--- src/rtl/armleocpu_operand_fetch.sv ---
// Operand-fetch stage: holds one decoded instruction, waits out RAW/WAW hazards
// tracked in a 32-entry in-flight scoreboard, reads the register file and hands off to execute.
module armleocpu_operand_fetch (
  input  logic        clk,
  input  logic        rst_n,

  input  logic        s_valid,
  output logic        s_ready,
  input  logic [31:0] s_pc,
  input  logic [31:0] s_instr,
  input  logic        s_rs1_used,
  input  logic        s_rs2_used,
  input  logic        s_rd_used,
  input  logic [4:0]  s_rs1_addr,
  input  logic [4:0]  s_rs2_addr,
  input  logic [4:0]  s_rd_addr,

  output logic        rs1_read,
  output logic        rs2_read,
  output logic [4:0]  rs1_addr,
  output logic [4:0]  rs2_addr,
  input  logic [31:0] rs1_rdata,
  input  logic [31:0] rs2_rdata,

  input  logic        wb_rd_write,
  input  logic [4:0]  wb_rd_addr,

  output logic        m_valid,
  input  logic        m_ready,
  output logic [31:0] m_pc,
  output logic [31:0] m_instr,
  output logic [31:0] m_rs1_data,
  output logic [31:0] m_rs2_data,
  output logic        m_rd_write,
  output logic [4:0]  m_rd_addr,

  input  logic        flush,
  input  logic        sb_clear
);

  localparam logic [1:0] ST_IDLE   = 2'd0;
  localparam logic [1:0] ST_HOLD   = 2'd1;
  localparam logic [1:0] ST_RDWAIT = 2'd2;
  localparam logic [1:0] ST_OUT    = 2'd3;

  logic [1:0]  r_state;
  logic [1:0]  w_state_next;

  logic [31:0] r_pc;
  logic [31:0] r_instr;
  logic        r_rs1_used;
  logic        r_rs2_used;
  logic        r_rd_used;
  logic [4:0]  r_rs1_addr;
  logic [4:0]  r_rs2_addr;
  logic [4:0]  r_rd_addr;
  logic        r_rs1_issued;
  logic        r_rs2_issued;
  logic [31:0] r_rs1_data;
  logic [31:0] r_rs2_data;

  logic [31:1] r_sb_bits;
  logic [31:0] w_sb;

  logic        w_rs1_need;
  logic        w_rs2_need;
  logic        w_rd_need;
  logic        w_hazard;
  logic        w_issue;
  logic        w_accept;
  logic        w_handshake;
  logic        w_sb_set;

  // x0 never has a write in flight, so its bit is hard-wired to zero.
  assign w_sb = {r_sb_bits, 1'b0};

  assign w_rs1_need = r_rs1_used && (r_rs1_addr != 5'd0);
  assign w_rs2_need = r_rs2_used && (r_rs2_addr != 5'd0);
  assign w_rd_need  = r_rd_used  && (r_rd_addr  != 5'd0);

  assign w_hazard = (w_rs1_need && w_sb[r_rs1_addr])
                 || (w_rs2_need && w_sb[r_rs2_addr])
                 || (w_rd_need  && w_sb[r_rd_addr]);

  assign w_issue  = (r_state == ST_HOLD) && !w_hazard && !flush;
  assign rs1_read = w_issue && w_rs1_need;
  assign rs2_read = w_issue && w_rs2_need;
  assign rs1_addr = r_rs1_addr;
  assign rs2_addr = r_rs2_addr;

  assign s_ready     = !flush && ((r_state == ST_IDLE) || ((r_state == ST_OUT) && m_ready));
  assign w_accept    = s_valid && s_ready;
  assign m_valid     = (r_state == ST_OUT);
  assign w_handshake = (r_state == ST_OUT) && m_ready && !flush;
  assign w_sb_set    = w_handshake && w_rd_need;

  assign m_pc       = r_pc;
  assign m_instr    = r_instr;
  assign m_rs1_data = r_rs1_data;
  assign m_rs2_data = r_rs2_data;
  assign m_rd_write = r_rd_used;
  assign m_rd_addr  = r_rd_addr;

  always_comb begin
    w_state_next = r_state;
    if (flush) begin
      w_state_next = ST_IDLE;
    end else begin
      case (r_state)
        ST_IDLE:   if (w_accept) w_state_next = ST_HOLD;
        ST_HOLD:   if (!w_hazard) w_state_next = ST_RDWAIT;
        ST_RDWAIT: w_state_next = ST_OUT;
        ST_OUT:    if (m_ready) w_state_next = w_accept ? ST_HOLD : ST_IDLE;
        default:   w_state_next = ST_IDLE;
      endcase
    end
  end

  always_ff @(posedge clk or negedge rst_n) begin
    if (!rst_n) begin
      r_state      <= ST_IDLE;
      r_pc         <= 32'd0;
      r_instr      <= 32'd0;
      r_rs1_used   <= 1'b0;
      r_rs2_used   <= 1'b0;
      r_rd_used    <= 1'b0;
      r_rs1_addr   <= 5'd0;
      r_rs2_addr   <= 5'd0;
      r_rd_addr    <= 5'd0;
      r_rs1_issued <= 1'b0;
      r_rs2_issued <= 1'b0;
      r_rs1_data   <= 32'd0;
      r_rs2_data   <= 32'd0;
    end else begin
      r_state      <= w_state_next;
      r_rs1_issued <= rs1_read;
      r_rs2_issued <= rs2_read;
      if (w_accept) begin
        r_pc       <= s_pc;
        r_instr    <= s_instr;
        r_rs1_used <= s_rs1_used;
        r_rs2_used <= s_rs2_used;
        r_rd_used  <= s_rd_used;
        r_rs1_addr <= s_rs1_addr;
        r_rs2_addr <= s_rs2_addr;
        r_rd_addr  <= s_rd_addr;
      end
      // Read data is valid the cycle after the enable; operands not read are forced to zero.
      if (r_state == ST_RDWAIT) begin
        r_rs1_data <= r_rs1_issued ? rs1_rdata : 32'd0;
        r_rs2_data <= r_rs2_issued ? rs2_rdata : 32'd0;
      end
    end
  end

  // Per-register in-flight bits: a completing handshake's set beats writeback and bulk clear.
  genvar gi;
  generate
    for (gi = 1; gi < 32; gi++) begin : g_sb
      always_ff @(posedge clk or negedge rst_n) begin
        if (!rst_n) begin
          r_sb_bits[gi] <= 1'b0;
        end else if (w_sb_set && (r_rd_addr == 5'(gi))) begin
          r_sb_bits[gi] <= 1'b1;
        end else if (sb_clear || (wb_rd_write && (wb_rd_addr == 5'(gi)))) begin
          r_sb_bits[gi] <= 1'b0;
        end
      end
    end
  endgenerate

endmodule

--- config.mk ---
export PLATFORM = asap7
export DESIGN_NAME = armleocpu_operand_fetch
export DESIGN_NICKNAME = d
export VERILOG_FILES = /design/src/rtl/armleocpu_operand_fetch.sv
export SDC_FILE = /design/constraint.sdc
export NUM_CORES = 1
export LEC_CHECK = 0
export BUFFER_PORTS_ARGS = -buffer_cell BUFx2_ASAP7_75t_R
export CAP_MARGIN = 25
export CELL_PAD_IN_SITES_DETAIL_PLACEMENT = 0
export CELL_PAD_IN_SITES_GLOBAL_PLACEMENT = 1
export CORE_UTILIZATION = 41
export CORNER = BC
export CTS_CLUSTER_DIAMETER = 25
export CTS_CLUSTER_SIZE = 8
export DETAILED_ROUTE_END_ITERATION = 12
export GPL_ROUTABILITY_DRIVEN = 1
export PLACE_DENSITY = 0.85
export SYNTH_ARGS = -nofsm -noshare
export SYNTH_HDL_FRONTEND = slang
export SYNTH_SLANG_ARGS = --single-unit
--- constraint.sdc ---
# times in ps, capacitances in fF
create_clock -name clk -period 303 [get_ports clk]
set_input_delay 45.45 -clock clk [delete_from_list [all_inputs] [get_ports clk]]
set_output_delay 45.45 -clock clk [all_outputs]
set_load 5 [all_outputs]
# [Yosys cells after proc, flatten, opt, wreduce, memory -nomap -nowiden]
# Cells that the tools add are included.
[totals] regBits=181 inputBits=158 out_inout_bits=148 word_cells=340
[op_classes] magnitude_cmp=3 eq_ne=68 n_mux=76 reduce_logical=149
[ops] cell="5-bit equality test (second input constant)" n=32
[ops] cell="5-bit by 4-bit equality test with 1-bit output (second input constant)" n=16
[ops] cell="1-bit logical AND" n=77
[ops] cell="1-bit 2-to-1 mux" n=66
[ops] cell="32-bit 2-to-1 mux" n=2
[ops] cell="2-bit nonzero test" n=31
[ops] cell="5-bit by 3-bit equality test with 1-bit output (second input constant)" n=8
[ops] cell="1-bit logical OR" n=34
[ops] cell="5-bit by 2-bit equality test with 1-bit output (second input constant)" n=4
[ops] cell="5-bit by 6-bit less-than comparator with 1-bit output (second input constant)" n=3
[ops] cell="1-bit binary-select mux with 5-bit select" n=3
[ops] cell="5-bit nonzero test" n=3
[ops] cell="5-bit by 1-bit equality test with 1-bit output (second input constant)" n=2
[ops] cell="2-bit 2-to-1 mux" n=4
[ops] cell="2-bit one-hot mux with 4 select lines" n=1
[ops] cell="3-bit != test (second input constant)" n=2
[ops] cell="2-bit equality test (second input constant)" n=2
[ops] cell="3-bit by 1-bit != test with 1-bit output (second input constant)" n=1
[ops] cell="3-bit AND reduction" n=1
[ops] cell="2-bit by 1-bit equality test with 1-bit output (second input constant)" n=1
[ops] cell="1-bit zero test" n=2
[ops] cell="2-bit zero test" n=1

# [Longest topological paths before layout]
# Gate-level depths: netlist of the first run.
[depth] depth_word=9 ltp_mapped=10 mapped_depth_nobuf=8

# [Worst setup path before layout of the first run]
# No wires, ideal clock.
[synth_timing] kind="reg-to-output" start="register r_rd_addr[1] (netlist: m_rd_addr[1])" end="output rs1_read" t_arrival_ps=236.1 required_ps=257.6 slack_ps=21.5 path_stages_with_launch=10 path_buffers=1 cell_sequence="DFFASRHQNx1 > BUFx6f > INVx3 > NAND2x1 > OA211x2 > OR4x1 > OR3x1 > NAND3x1 > AND4x1 > AND3x1"
[synth_between] elab_chain_len=8 elab_cells_between_ends=10 classes_between="mux: 2; reduce/logical: 8"
[synth_rtl] item="from (decl)" line_no="56" source="logic [4:0] r_rd_addr;"
[synth_rtl] item="from (signal assigned)" line_no="146" source="r_rd_addr <= s_rd_addr;"
[synth_rtl] item="1-bit binary-select mux with 5-bit select or 5-bit nonzero test (tied branches)" line_no="83, 79"
[synth_rtl] item="1-bit 2-to-1 mux (not written as such) or 1-bit logical AND (tied branches)" line_no="83, 79"
[synth_rtl] item="1-bit logical AND *" line_no="83" source="|| (w_rd_need && w_sb[r_rd_addr]);"
[synth_rtl] item="1-bit logical OR *" line_no="83"
[synth_rtl] item="1-bit zero test *"
[synth_rtl] item="1-bit logical AND * (2 in a row)" line_no="85" source="assign w_issue = (r_state == ST_HOLD) && !w_hazard && !flush;"
[synth_rtl] item="1-bit logical AND *" line_no="86" source="assign rs1_read = w_issue && w_rs1_need;"
[synth_rtl] item="to (decl)" line_no="18" source="output logic rs1_read,"
# Mark *: on every way between the ends. The rest lies on a longest branch, timed or not. The select of a mux whose other input is x is not followed.

# [Worst setup path after layout of the first run]
# Ends and elaborated chain as after synthesis.

==> summary.txt, run 1 <==
Clock tree
  • CTS clk-pin slew, worst paths: ~13 ps
  • Sink Count: 181
  • CTS tree: built
  • Max clock buf depth: 2
  • Htree depth: 4
  • Root Buffer Master: BUFx4
  • Clock latency on the worst-skew pair: 65 ps
  • Num CTS Buffers: 17

Global routing
  • First-pass GRT wire length: 5.50 mm
  • Total track usage: 10.8%
  • Total congestion overflow: 0
  • Pin count of the biggest net entering global routing: 67
  • Vias in the first global route: approximately 10000

Critical path
  • Family with the most delay on the worst path: simple AND/OR/NAND/NOR gates
  • Req. time, crit path: 258 ps
  • Crit-path slowest cell: DFFASRHQNx1
  • CP Launch Type: flop
  • Largest stage delay on the critical path: ~51 ps
  • CP Buf/Inv Count: 3
  • Crit path max fanout: 11
  • Crit-path cells: BUFx6f, BUFx12f, OA21x2, AO221x1, AO21x1, OR3x1, NAND3x1, AND4x1, AND3x1, BUFx3
  • Arr. time, crit path: 319 ps
  • CP endpoint kind: primary output
  • Crit Path Category: flop to primary output

Power
  • IR Drop Worst-Case VDD: 5.57 mV
  • LEAKAGE: ~91 nW
  • Cell area power density: between 20000 and 25000 nW/µm²
  • PnR Total Power: 4.10 mW

Synth
  • Mapped Cells: 974
  • Mean area per synthesized cell: 0.136 µm²
  • Dominant cells by area after synthesis: DFFASRHQNx1, AO21x1, NOR2x1
  • Largest family of logic cells by synthesized area: simple AND/OR/NAND/NOR gates
  • Synth top area share: roughly half
  • #FFs+latches synth: 181
  • Netlist cell types: 32
  • Compound-gate portion of the synthesized area: ~18%
  • Adder-cell share of the synthesized area: 0%
  • Xor and xnor area share after synthesis: 0%
  • Register area share after synthesis: 51.7%
  • Yosys top cell by area: DFFASRHQNx1
  • Synthesized area: 133 µm²
  • Simple-Gate Fraction of Synth Area: 20.7%
  • YS warnings: 1

Detailed routing
  • Via density per instance: 6.59
  • WL final: approximately 3.6 mm
  • DR pass1 iterations: 4
  • DR DRC count: 0
  • Drt initial violations: 373
  • DR WL/cell: 2.09 µm
  • DRT antenna net count: 0
  • Vias: approximately 12000

Floorplanning
  • Std cell rows: 66
  • Die Y: 20.0 µm
  • Core Area: 319 µm²
  • Starting density of the core: approximately two fifths
  • Die area: 400 µm²
  • Die W: 20.0 µm
  • I/O Pins: 306

Layout
  • Util after Layout: 56.8%
  • Final Non-Filler Cells: 1747
  • Most common cell after layout, fill and taps aside: BUFx2
  • Area of the multi-input gates: 51.0 µm²
  • Total area of sequential cells: 68.6 µm²
  • Fill cells: 1753
  • Ant diodes: 0
  • Most frequent cells in the layout: BUFx2, DFFASRHQNx1, TIEHIx1
  • Fin nets: 1760
  • Share of layout cells above drive strength 1: 37.1%
  • Post-route cell area: ~180 µm²
  • Area growth syn-to-layout: 36.7%

Placement
  • GP Congestion: 0.611
  • Input/output buffers: 305
  • Detailed placement HPWL: 2.67 mm
  • Post-DP Area: between 150 and 200 µm²
  • Placed Instances: 1560

Timing
  • Final Cycle Share: 120%
  • Setup Skew: 4.28 ps
  • Worst setup margin: -61.8 ps
  • RSZ-0062 raised after global routing: true
  • Achievable Freq: 2.74 GHz
  • Period minus WS final: roughly 360 ps
  • Endpoints failing setup: 2
  • Worst slew margin: between 40% and 50%
  • Final count of pins violating max slew: 0
  • Final hold vios: 0
  • Setup TNS: -123 ps
  • Worst-Margin Slew: 178 ps

Run status
  • Failing checks: negative setup slack
  • Status: finished with violations

Run
  • MaxCap Viol Count: 0

Hold path
  • Worst Hold Class: primary input to flop
## logic make-up after synthesis
kind of cell    count (synthesis)
buf+inv                       245
simple gates                  307
other cells                     1
compound gates                240
flops                         181
## report_power, final
group | total (mW) | internal [mW] | switching, mW
Combinational | 2.10 | 0.888 | 1.21
Clock | 0.743 | 0.395 | 0.348
Sequential | 1.26 | 1.06 | 0.201
## timing repair
item / CTS / global route
setup buffers: 8 / 1
endpoints found under the setup margin: 2 / 2
hold endpoints to repair: 110 / 43
pin swaps: 5 / 1
gates cloned: 1 / 0
hold buffers: 102 / 43
resized for setup: 7 / 0
## Yosys cell counts
cell type and instances:
OA211x2 33, AND5x1 2, BUFx4f 1, TIEHIx1 1, AND4x1 7, AO21x1 158, AOI211x1 1, OR4x1 2
INVx1 180, INVx2 7, AO221x1 1, AND2x2 25, OR5x1 8, BUFx12f 1, AOI22x1 1, BUFx2 38
AND3x1 82, DFFASRHQNx1 181, NAND2x1 73, AND4x2 2, AO32x1 34, BUFx3 14, INVx3 1, OR3x1 6
OA21x2 9, BUFx6f 3, NOR2x1 97, OA33x2 2, OR2x2 1, NAND3x1 1, AOI21x1 1, NAND2x2 1
## sequential cells by signal, summed over array words and instances (netlist names)
| register | cells |
|---|---|
| m_instr | 32 |
| m_pc | 32 |
| m_rd_addr | 5 |
| m_rd_write | 1 |
| m_rs1_data | 32 |
| m_rs2_data | 32 |
| r_rs1_issued | 1 |
| r_rs1_used | 1 |
| r_rs2_issued | 1 |
| r_rs2_used | 1 |
| r_sb_bits | 31 |
| r_state | 2 |
| rs1_addr | 5 |
| rs2_addr | 5 |
## worst register-to-register path: stages (launching register included)
cell	delay [ps]
DFFASRHQNx1	43
BUFx6f	24
INVx2	23
OA211x2	31
OA33x2	29
AO21x1	17
AND4x2	15
AOI21x1	15
AO32x1	23
AOI211x1	13
BUFx2	17
## final cells by class
| class | instances | area share, % |
|---|---|---|
| multi-input combinational | 547 | 28.1 |
| tie | 181 | 4.36 |
| timing repair buffer | 486 | 20.3 |
| tap | 132 | 2.12 |
| inverter | 188 | 4.60 |
| clock buffer | 23 | 2.30 |
| sequential | 181 | 37.8 |
| clock inverter | 9 | 0.458 |
## routing by layer
layer,routed length [µm],GRT usage [%],up-vias
M7,0,0,-
M6,0,0,0
M5,170,3.48,0
M4,432,3.83,174
M3,1720,20.8,891
M2,1330,24.9,6192
M1,-,-,4254
## final timing paths
check | start | to | slack, ps | depth (start not counted)
setup / recovery | m_rd_addr[1] | rs1_read | -62 | 10
hold / removal | rs1_rdata[19] | m_rs1_data[19] | 3 | 3
setup reg to reg | rs1_addr[0] | r_state[0] | 50 | 10
hold reg to reg | m_rs1_data[1] | m_rs1_data[1] | 48 | 2
max in group asynchronous | rst_n | rs1_addr[1] | 194 | 3
min in group asynchronous | rst_n | m_rs2_data[29] | 10 | 2
## through the flow
| step | worst slack, ps | hold WS (ps) |
|---|---|---|
| after detailed placement | 1.06 | 47.5 |
| after global placement | 3.58 | 47.4 |
| after global routing | -69.8 | 0.227 |
| after floorplan | 21.5 | 28.5 |
| final | -61.8 | 3.39 |
| after CTS | -60.2 | 0.0516 |
Power figures use the tool's default switching activity.
==> run 2, diff against run 1 <==
==> constraint.sdc (replaced) <==
# times in ps, capacitances in fF
create_clock -name clk -period 389 [get_ports clk]
set_input_delay 58.35 -clock clk [delete_from_list [all_inputs] [get_ports clk]]
set_output_delay 58.35 -clock clk [all_outputs]
set_load 5 [all_outputs]
==> run 2 against run 1 <==
- the run now ends clean
- setup slack better by 73 ps
- utilization is 3.9 points lower
- wire length is 4.4% lower
- largest cell class unchanged
- via count is 6.8% lower
- sequential share of layout area is 2.8 points higher
- register-to-register slack better by 78 ps
- clock skew is 0.82 ps higher
==> summary.txt, run 2 (same netlist as run 1, synthesis figures left out) <==
Global routing
  • Total congestion overflow: 0 (unchanged)
  • Total track usage: 10.5% (was 10.8%)
  • Pin count of the biggest net entering global routing: 78 (was 67)
  • Vias in the first global route: 9425 (was 10000)
  • First-pass GRT wire length: 5.31 mm (was 5.50 mm)

Critical path
  • Worst reg2reg endpoint: r_state[0] (unchanged)
  • CP Launch Point: m_rd_addr[1] (unchanged)
  • Crit-path cells: BUFx10, INVx3, NAND2x1, OA211x2, OR4x1, OR3x1, NAND3x1, AND4x1, AND3x1, BUFx3 (was BUFx6f, BUFx12f, OA21x2, AO221x1, AO21x1, OR3x1, NAND3x1, AND4x1, AND3x1, BUFx3)
  • CP Launch Type: flop (unchanged)
  • Largest stage delay on the critical path: 42 ps (was 51 ps)
  • Arr. time, crit path: 319 ps (about the same)
  • Critical path destination: rs1_read (unchanged)
  • R2r worst-path depth: 9 (was 10)
  • Family with the most delay on the worst path: simple AND/OR/NAND/NOR gates (unchanged)
  • CP endpoint kind: primary output (unchanged)
  • Reg2Reg Setup Slack: 128 ps (was 50 ps)
  • CP Buf/Inv Count: 3 (unchanged)
  • Crit path max fanout: 31 (was 11)
  • Worst path depth: 10 (unchanged)
  • Crit Path Category: flop to primary output (unchanged)
  • R2R Path Start: rs2_addr[0] (was rs1_addr[0])
  • Crit-path slowest cell: DFFASRHQNx1 (unchanged)
  • Req. time, crit path: 331 ps (was 258 ps)

Layout
  • Fin nets: 1594 (was 1760)
  • Share of layout cells above drive strength 1: 29.8% (was 37.1%)
  • Final Non-Filler Cells: 1580 (was 1747)
  • Fill cells: 1841 (was 1753)
  • Ant diodes: 0 (unchanged)
  • Most common cell after layout, fill and taps aside: BUFx2 (unchanged)
  • Area growth syn-to-layout: 27.2% (was 36.7%)
  • Most frequent cells in the layout: BUFx2, DFFASRHQNx1, TIEHIx1 (unchanged)
  • Util after Layout: 52.9% (was 56.8%)
  • Post-route cell area: 169 µm² (was 181 µm²)

Power
  • PnR Total Power: 3.10 mW (was 4.10 mW)
  • Cell area power density: 18400 nW/µm² (was 22600 nW/µm²)
  • LEAKAGE: 81.7 nW (was 90.6 nW)
  • IR Drop Worst-Case VDD: 4.76 mV (was 5.57 mV)

Hold path
  • Worst Hold Class: primary input to flop (unchanged)

Floorplanning
  • Core Area: 319 µm² (unchanged)
  • Starting density of the core: 41.5% (unchanged)
  • I/O Pins: 306 (unchanged)
  • Die W: 20.0 µm (unchanged)
  • Std cell rows: 66 (unchanged)
  • Die Y: 20.0 µm (unchanged)
  • Die area: 400 µm² (unchanged)

Placement
  • Placed Instances: 1545 (was 1560)
  • Post-DP Area: 163 µm² (was 165 µm²)
  • Worst slack, placed: 58.9 ps (was 1.06 ps)
  • Input/output buffers: 305 (unchanged)
  • Detailed placement HPWL: 2.67 mm (about the same)
  • GP Congestion: 0.598 (was 0.611)

Timing
  • Final hold vios: 0 (unchanged)
  • Period minus WS final: approximately 380 ps
  • Worst-Margin Slew: 226 ps (was 178 ps)
  • Achievable Freq: 2.65 GHz
  • Worst setup margin: 11.5 ps (was -61.8 ps)
  • Final Cycle Share: 97.1%
  • WHS: 4.50 ps (was 3.39 ps)
  • Setup TNS: 0 ps (was -123 ps)
  • Setup Skew: 5.10 ps (was 4.28 ps)
  • Worst slew margin: 29.3% (was 44.4%)
  • RSZ-0062 raised after global routing: false (was true)
  • Endpoints failing setup: 0 (was 2)
  • Final count of pins violating max slew: 0 (unchanged)

Detailed routing
  • DRT antenna net count: 0 (unchanged)
  • DR DRC count: 0 (unchanged)
  • WL final: 3.49 mm (was 3.65 mm)
  • DR pass1 iterations: 4 (unchanged)
  • DR WL/cell: 2.21 µm (was 2.09 µm)
  • Via density per instance: 6.79 (was 6.59)
  • Vias: 10700 (was 11500)
  • Drt initial violations: 260 (was 373)

Clock tree
  • Sink Count: 181 (unchanged)
  • CTS clk-pin slew, worst paths: 16 ps (was 13 ps)
  • Htree depth: 4 (unchanged)
  • Num CTS Buffers: 17 (unchanged)
  • Hold-fix buffers at CTS: 0 (was 102)
  • Clock latency on the worst-skew pair: 65 ps (about the same)
  • Max clock buf depth: 2 (unchanged)
  • CTS tree: built (unchanged)
  • Root Buffer Master: BUFx4 (unchanged)

Run
  • MaxCap Viol Count: 0 (unchanged)

Run status
  • Status: complete, no violations (was finished with violations)
[run 2: what timing repair did]
item | in CTS | in global routing
endpoints found under the hold margin | 0 | 0
endpoints found under the setup margin | 2 | 2
gates resized for setup | 2 | 5
setup buffers | 2 | 2
[run 2: worst register-to-register path: stages, from the launching register on]
cell	delay [ps]
DFFASRHQNx1	67
BUFx3	36
NAND2x1	17
OA21x2	17
AND3x1	17
OR5x1	15
AND4x2	26
AOI21x1	12
AO32x1	25
AOI211x1	11
[run 2: how the worst min path moves through the flow]
stage,depth (start not counted),start,to
after global placement,2,m_rs2_data[24],m_rs2_data[24]
after detailed placement,2,m_rs2_data[24],m_rs2_data[24]
after global routing,2,s_rs2_addr[1],rs2_addr[1]
final,2,s_rs2_addr[2],rs2_addr[2]
after CTS,2,s_rs2_addr[2],rs2_addr[2]
after floorplan,0,rst_n,m_instr[0]
[run 2: cell type report]
type / count / area, µm² / area share (%)
timing repair buffer: 320 / 24.0 / 14.2
multi-input combinational: 547 / 51.0 / 30.2
tie: 181 / 7.92 / 4.69
clock inverter: 9 / 1.02 / 0.604
sequential: 181 / 68.6 / 40.6
inverter: 188 / 8.35 / 4.95
tap: 132 / 3.85 / 2.28
clock buffer: 22 / 4.16 / 2.46
[run 2: power by group]
| group | internal, mW | switching [mW] | leakage [nW] |
|---|---|---|---|
| sequential | 0.826 | 0.169 | 19.2 |
| clock | 0.310 | 0.269 | 4.52 |
| combinational | 0.625 | 0.900 | 58.0 |
[run 2: layer usage]
layer  wire length, µm  track usage, %
M5                 209            4.21
M3                1550            19.2
M6                   1          0.0628
M7                   0               0
M2                1280            24.1
M4                 442            4.27
